`config.mk`:
```
export PLATFORM = asap7
export DESIGN_NAME = dram_sched
export DESIGN_NICKNAME = d
export VERILOG_FILES = /design/src/rtl/dram_sched.sv
export SDC_FILE = /design/constraint.sdc
export NUM_CORES = 1
export LEC_CHECK = 0
export ABC_AREA = 1
export BUFFER_PORTS_ARGS = -buffer_cell BUFx2_ASAP7_75t_R
export CORE_UTILIZATION = 33
export CORNER = WC
export CTS_CLUSTER_SIZE = 25
export DETAILED_ROUTE_END_ITERATION = 10
export GPL_ROUTABILITY_DRIVEN = 1
export GPL_TIMING_DRIVEN = 0
export PLACE_DENSITY_LB_ADDON = 0.3
export SYNTH_ARGS = -nofsm -noshare
export SYNTH_HDL_FRONTEND = slang
export SYNTH_SLANG_ARGS = --single-unit
```
`constraint.sdc`:
```
# times in ps, capacitances in fF
create_clock -name FCLK -period 465 [get_ports FCLK]
set_clock_uncertainty 20 [all_clocks]
set_input_delay 46.5 -clock FCLK [delete_from_list [all_inputs] [get_ports FCLK]]
set_output_delay 46.5 -clock FCLK [all_outputs]
set_load 0.5 [all_outputs]
```
`src/rtl/dram_sched.sv`:
```
// rtl/dram_sched.sv - DRAM cycle scheduler arbitrating FSB RAM accesses against CAS-before-RAS refresh
//
// Ports:
//   FCLK       in   FSB clock, rising-edge state updates
//   RES        in   asynchronous active-high reset
//   BACT       in   FSB bus cycle active
//   RAMCS      in   current bus cycle addresses DRAM (qualified by BACT)
//   RefReq     in   refresh due (level, held until RefAck)
//   RefUrgent  in   refresh overdue (level)
//   RefAck     out  one-cycle pulse when a refresh is accepted
//   RASEN      out  DRAM RAS enable (active high)
//   CASEN      out  DRAM CAS enable (active high)
//   RASel      out  0 = row address, 1 = column address
//   RAM_Ready  out  FSB RAM access may terminate
//   Busy       out  scheduler is not idle
module dram_sched #(
    parameter int unsigned TRCD = 1,
    parameter int unsigned TCAS = 2,
    parameter int unsigned TRP  = 2,
    parameter int unsigned TREF = 3
) (
    input  logic FCLK,
    input  logic RES,
    input  logic BACT,
    input  logic RAMCS,
    input  logic RefReq,
    input  logic RefUrgent,
    output logic RefAck,
    output logic RASEN,
    output logic CASEN,
    output logic RASel,
    output logic RAM_Ready,
    output logic Busy
);

    typedef enum logic [2:0] {
        S_IDLE,
        S_RAS,
        S_CAS,
        S_HOLD,
        S_REFC,
        S_REFR,
        S_PRE
    } state_t;

    localparam logic [2:0] L_TRCD = 3'(TRCD - 1);
    localparam logic [2:0] L_TCAS = 3'(TCAS - 1);
    localparam logic [2:0] L_TRP  = 3'(TRP - 1);
    localparam logic [2:0] L_TREF = 3'(TREF - 1);

    state_t     r_state;
    state_t     w_next;
    state_t     w_arb;
    logic [2:0] r_cnt;
    logic [2:0] w_cnt_load;
    logic       w_access;
    logic       w_cnt_zero;

    assign w_access   = BACT & RAMCS;
    assign w_cnt_zero = (r_cnt == 3'd0);

    // Idle arbitration: an overdue refresh beats an access, an access beats a
    // plain refresh request.
    always_comb begin
        w_arb = S_IDLE;
        if (RefUrgent) begin
            w_arb = S_REFC;
        end else if (w_access) begin
            w_arb = S_RAS;
        end else if (RefReq) begin
            w_arb = S_REFC;
        end
    end

    always_comb begin
        w_next = r_state;
        case (r_state)
            S_IDLE: w_next = w_arb;
            // A bus cycle dropped before HOLD (e.g. bus error) goes straight
            // to precharge; the FSB never sees RAM_Ready for it.
            S_RAS: begin
                if (!BACT) begin
                    w_next = S_PRE;
                end else if (w_cnt_zero) begin
                    w_next = S_CAS;
                end
            end
            S_CAS: begin
                if (!BACT) begin
                    w_next = S_PRE;
                end else if (w_cnt_zero) begin
                    w_next = S_HOLD;
                end
            end
            S_HOLD: begin
                if (!BACT) begin
                    w_next = S_PRE;
                end
            end
            S_REFC: w_next = S_REFR;
            S_REFR: begin
                if (w_cnt_zero) begin
                    w_next = S_PRE;
                end
            end
            // The last precharge cycle arbitrates in place of IDLE, so an
            // access held off by a refresh waits exactly 1+TREF+TRP cycles.
            S_PRE: begin
                if (w_cnt_zero) begin
                    w_next = w_arb;
                end
            end
            default: w_next = S_IDLE;
        endcase
    end

    always_comb begin
        w_cnt_load = 3'd0;
        case (w_next)
            S_RAS:   w_cnt_load = L_TRCD;
            S_CAS:   w_cnt_load = L_TCAS;
            S_REFR:  w_cnt_load = L_TREF;
            S_PRE:   w_cnt_load = L_TRP;
            default: w_cnt_load = 3'd0;
        endcase
    end

    always_ff @(posedge FCLK or posedge RES) begin
        if (RES) begin
            r_state <= S_IDLE;
            r_cnt   <= 3'd0;
        end else begin
            r_state <= w_next;
            if (w_next != r_state) begin
                r_cnt <= w_cnt_load;
            end else if (!w_cnt_zero) begin
                r_cnt <= r_cnt - 3'd1;
            end
        end
    end

    // Outputs decode the state register directly so an asynchronous reset
    // drops every strobe without waiting for a clock.
    assign RefAck    = (r_state == S_REFC);
    assign RASEN     = (r_state == S_RAS) || (r_state == S_CAS) ||
                       (r_state == S_HOLD) || (r_state == S_REFR);
    assign CASEN     = (r_state == S_CAS) || (r_state == S_HOLD) ||
                       (r_state == S_REFC) || (r_state == S_REFR);
    assign RASel     = (r_state == S_CAS) || (r_state == S_HOLD);
    assign RAM_Ready = (r_state == S_HOLD);
    assign Busy      = (r_state != S_IDLE);

endmodule

```
== Word level (Yosys, flattened, before mapping) ==
Cells that the tools add are included.

* Bits in registers: 6
* Latch bits: 0
* RAM bits: 0
* Memory bits (read-only): 0
* Input bits: 6
* Output and inout bits: 6
* Memories: 0

* $add $sub $neg: 1
* Multipliers: 0
* Div/mod/pow operators: 0
* Order comparisons: 0
* Eq/ne operators: 11
* Shift operators: 0
* Mux-type cells: 14
* Bitwise operators: 1
* Reduce and logical (&&, ||, !) cells: 10

{| class="wikitable"
|+ Operators by type and width
! operator !! count
|-
| $mux 3 || 12
|-
| $pmux 3 s7 || 1
|-
| $eq 3x3->1 const B || 5
|-
| $eq 3x2->1 const B || 3
|-
| $logic_not 3->1 || 2
|-
| $logic_or 1x1->1 || 6
|-
| $pmux 2 s2 || 1
|-
| $eq 3x1->1 const B || 1
|-
| $ne 3x3->1 || 1
|-
| $reduce_bool 3->1 || 1
|-
| $sub 3x1->3 const B || 1
|-
| $ne 2x1->1 const B || 1
|-
| $reduce_or 2->1 || 1
|-
| $and 1x1->1 || 1
|}

== Depth between registers and ports, before layout ==
* Depth after elaboration: 9
* Mapped depth: 10
* Gate-level depth less buffers: 9

== Worst setup path before layout ==
OpenSTA, ideal clock, no wires.

* Kind: register -> register
* From: reg r_state[1]
* To: reg r_cnt[2]
* Setup time: 34.8 ps
* Arrival time: 361.9 ps
* Data required time: 410.2 ps
* Slack: 48.3 ps
* Cell stages (with the launch flop): 10
* Period minus slack after synthesis: 416.7 ps
* Cells stage by stage: DFFASRHQNx1 > BUFx12f > NAND2x2 > INVx4 > NOR2x2 > NOR2x2 > OAI21x1 > NOR2x2 > NOR2x2 > AND3x4

* Word-level cells in the longest chain between the ends: 5
* Elaborated cells between the ends (all ways): 18

{| class="wikitable"
|+ RTL lines
! item !! line !! RTL
|-
| start: declaration || 51 || <nowiki>state_t r_state;</nowiki>
|-
| start signal: assignment || 133 || <nowiki>r_state <= w_next;</nowiki>
|-
| $mux 3 (on tied branches) || 91, 84 ||
|-
| $mux 3 (on tied branches) || 89, 82 ||
|-
| $pmux 3 s7 (*) || 77 || <nowiki>case (r_state)</nowiki>
|-
| net w_next[1] || 52 || <nowiki>state_t w_next;</nowiki>
|-
| $ne 3x3->1 (*) || 134 || <nowiki>if (w_next != r_state) begin</nowiki>
|-
| $ne 2x1->1 (no source line) / $mux 3 (equally long branches) || n/a ||
|-
| end signal: assignment || 135 || <nowiki>r_cnt <= w_cnt_load;</nowiki>
|-
| end signal: assignment || 137 || <nowiki>r_cnt <= r_cnt - 3'd1;</nowiki>
|-
| end: declaration || 54 || <nowiki>logic [2:0] r_cnt;</nowiki>
|}

The timed path passes the listed nets; every way through them passes the cells marked *.
A chain may end at the register's enable or synchronous reset.

== Final worst setup path ==
Same ends and word-level chain as after synthesis.

==> results.cfg <==
[timing]
setup-violations-final = 0
finalSetupTns_ps = 0
slew_headroom_pct = 72.4
max_freq_mhz = 2290
tightestPinTransition_ps = 88.4
rsz0062_at_grt = false
min_period_over_period_pct = 93.9
hold_violations = 0
fin_crit_ps = 436
worst_slack_ps = 28.5
slew_viol_final = 0

[critical_path]
ff2ff_path_depth = 9
worstSetupEndpointType = flop
path_max_fanout = 10
crit_path_start_kind = flop
crit_required_ps = 466
arrival_ps = 437
crit_type = flop to flop

[synth]
synth_top_area_share_pct = 22.6
ys_types = 23
avgSynthCellArea_sq_um = 0.123
synthFlopType = DFFASRHQNx1
ys_ff_latch = 6
async_flop_share_pct = 100
yosys.area.top_type = DFFASRHQNx1
ys_warn_count = 1
synth.area.top_cells = DFFASRHQNx1, OAI21x1, NOR2x1, NAND2x1, NOR2x2
yosysSeqAreaShare_pct = 22.6
synthCells = 82
syn_area_sq_um = 10.1

[floorplan]
ioPinCount = 12
fp.coreArea_sq_um = 29.5
rows = 20
dieWidth_um = 7.52
die_y_um = 7.52
fp.dieArea_sq_um = 56.6
start_util_pct = 34.2

[layout]
diodes = 0
layout_commonest_cell = BUFx2
layout.nets = 111
syn_to_final_growth_pct = 25.4
fillCellCount = 157
mostFrequentLayoutCells = BUFx2, INVx1, NOR2x1, OAI21x1, NAND2x1
seq_area_sq_um = 2.27
drive_gt1_share_pct = 38.8
multi_input_area_sq_um = 6.53

[global_routing]
grt_pass1_wl_um = 287
grt_usage_pct = 3.94
grt_max_degree = 11
grt_pass1_vias = 694
overflow = 0

[clocking]
cts_max_level = 1
clock-root-buffer = BUFx2
cts_made_buffers = 3
post_cts_resized = 0
clock-sinks = 6
clk_latency_ps = 52
cts.path.max_buffers = 2
clk_pin_slew_ps = 18
cts_tree = built

[route]
wl_m3_um = 78
wirelength_m2_um = 59
wl_m4_um = 12
drtPass1Iterations = 3
wl_per_cell_um = 1.12
drc = 0
vias = 675
avgViaCountPerCell = 4.72
wirelength_um = 160
drtAntennaViolNets = 0
drtIter0Drc = 10

[placed_design]
port_buffers = 11
gp_congestion = 0.477
dp_hpwl_um = 142
dp_slack_ps = 16.0

[power_and_ir_drop]
p_leak_nw = 117
vdd.ir_drop.worst_v = 0.00589
powerDensity_nw_per_um2 = 13000

[min_path]
min_path_type = primary input to asynchronous set/reset pin

[run_status]
status = finished, final reports clean

[job]
max_cap_violations = 0
repair_timing:
action                                  CTS  global route
hold buffers                              1             0
hold endpoints to repair                  6             0
setup buffers                             0             1
endpoints found under the setup margin    0             1
sequential cells by signal, summed over array words and instances, names as in the netlist:
signal and flops:
r_cnt 3, r_state 3
synthesized netlist by cell type, types with 2 or more instances:
library cell  count
BUFx4f            2
INVx1            13
AOI21x1           4
OAI21x1          11
NOR2x1           11
OR2x2             2
AND2x2            4
DFFASRHQNx1       6
NAND2x2           3
NOR2x2            4
NAND2x1          10
layer usage:
| metal | up-vias | track usage (%) | share of wire, % |
|---|---|---|---|
| M1 | 287 | - | - |
| M2 | 355 | 8.16 | 37 |
| M3 | 23 | 7.49 | 49 |
| M4 | 10 | 1.73 | 7.5 |
| M5 | 0 | 2.06 | 6.3 |
| M6 | 0 | 0 | 0 |
| M7 | - | 0 | 0 |
stage by stage:
step	cells	util (%)	cell area (sq um)	total power, mW	hold slack, ps
2_1_floorplan	87	-	10.3	0.138	17.5
3_3_place_gp	138	41.6	12.2	0.154	50.2
3_5_place_dp	138	41.6	12.2	0.155	51.3
4_1_cts	142	42.6	12.5	0.164	16.4
5_1_grt	143	42.8	12.6	0.173	14.9
6_report	143	42.8	12.6	0.163	16.9
area by class of cell:
class | instances | share of cell area, %
Tap cell | 40 | 9.25
Tie cell | 6 | 2.08
Sequential cell | 6 | 18.0
Timing Repair Buffer | 13 | 7.51
Inverter | 15 | 5.66
Buffer | 3 | 3.93
Multi-Input combinational cell | 57 | 51.8
Clock buffer | 3 | 1.73
kinds of logic after synthesis:
family | count (synthesis) | synth area share, %
AO/OA/AOI/OAI | 18 | 22.3
AND/OR/NAND/NOR | 38 | 41.0
XOR/XNOR | 1 | 1.59
buffers and inverters | 18 | 12.0
other | 1 | 0.435
flip-flops | 6 | 22.6
power by group:
part	leakage (nW)	switching (mW)	internal, mW
sequential	13.4	0.00434	0.0187
clock	2.83	0.00389	0.00507
combinational	101	0.0776	0.0536
final timing paths:
check | startpoint | endpoint | slack (ps)
min | RES | r_state[0] | 17
min in group FCLK | RefUrgent | r_state[0] | 44
max reg2reg | r_state[1] | r_cnt[2] | 29
max | r_state[1] | r_cnt[2] | 29
min reg2reg | r_state[2] | r_cnt[1] | 117
max in group asynchronous | RES | r_cnt[1] | 385
critical path: stages, from the launching register on:
cell and delay (ps):
DFFASRHQNx1 102, BUFx12f 42, NAND2x2 31, INVx4 22, NOR2x2 19, NOR2x2 20
OAI21x1 42, NOR2x2 29, NOR2x2 31, AND3x4 43
No activity file was read; power rests on OpenSTA's default activity.
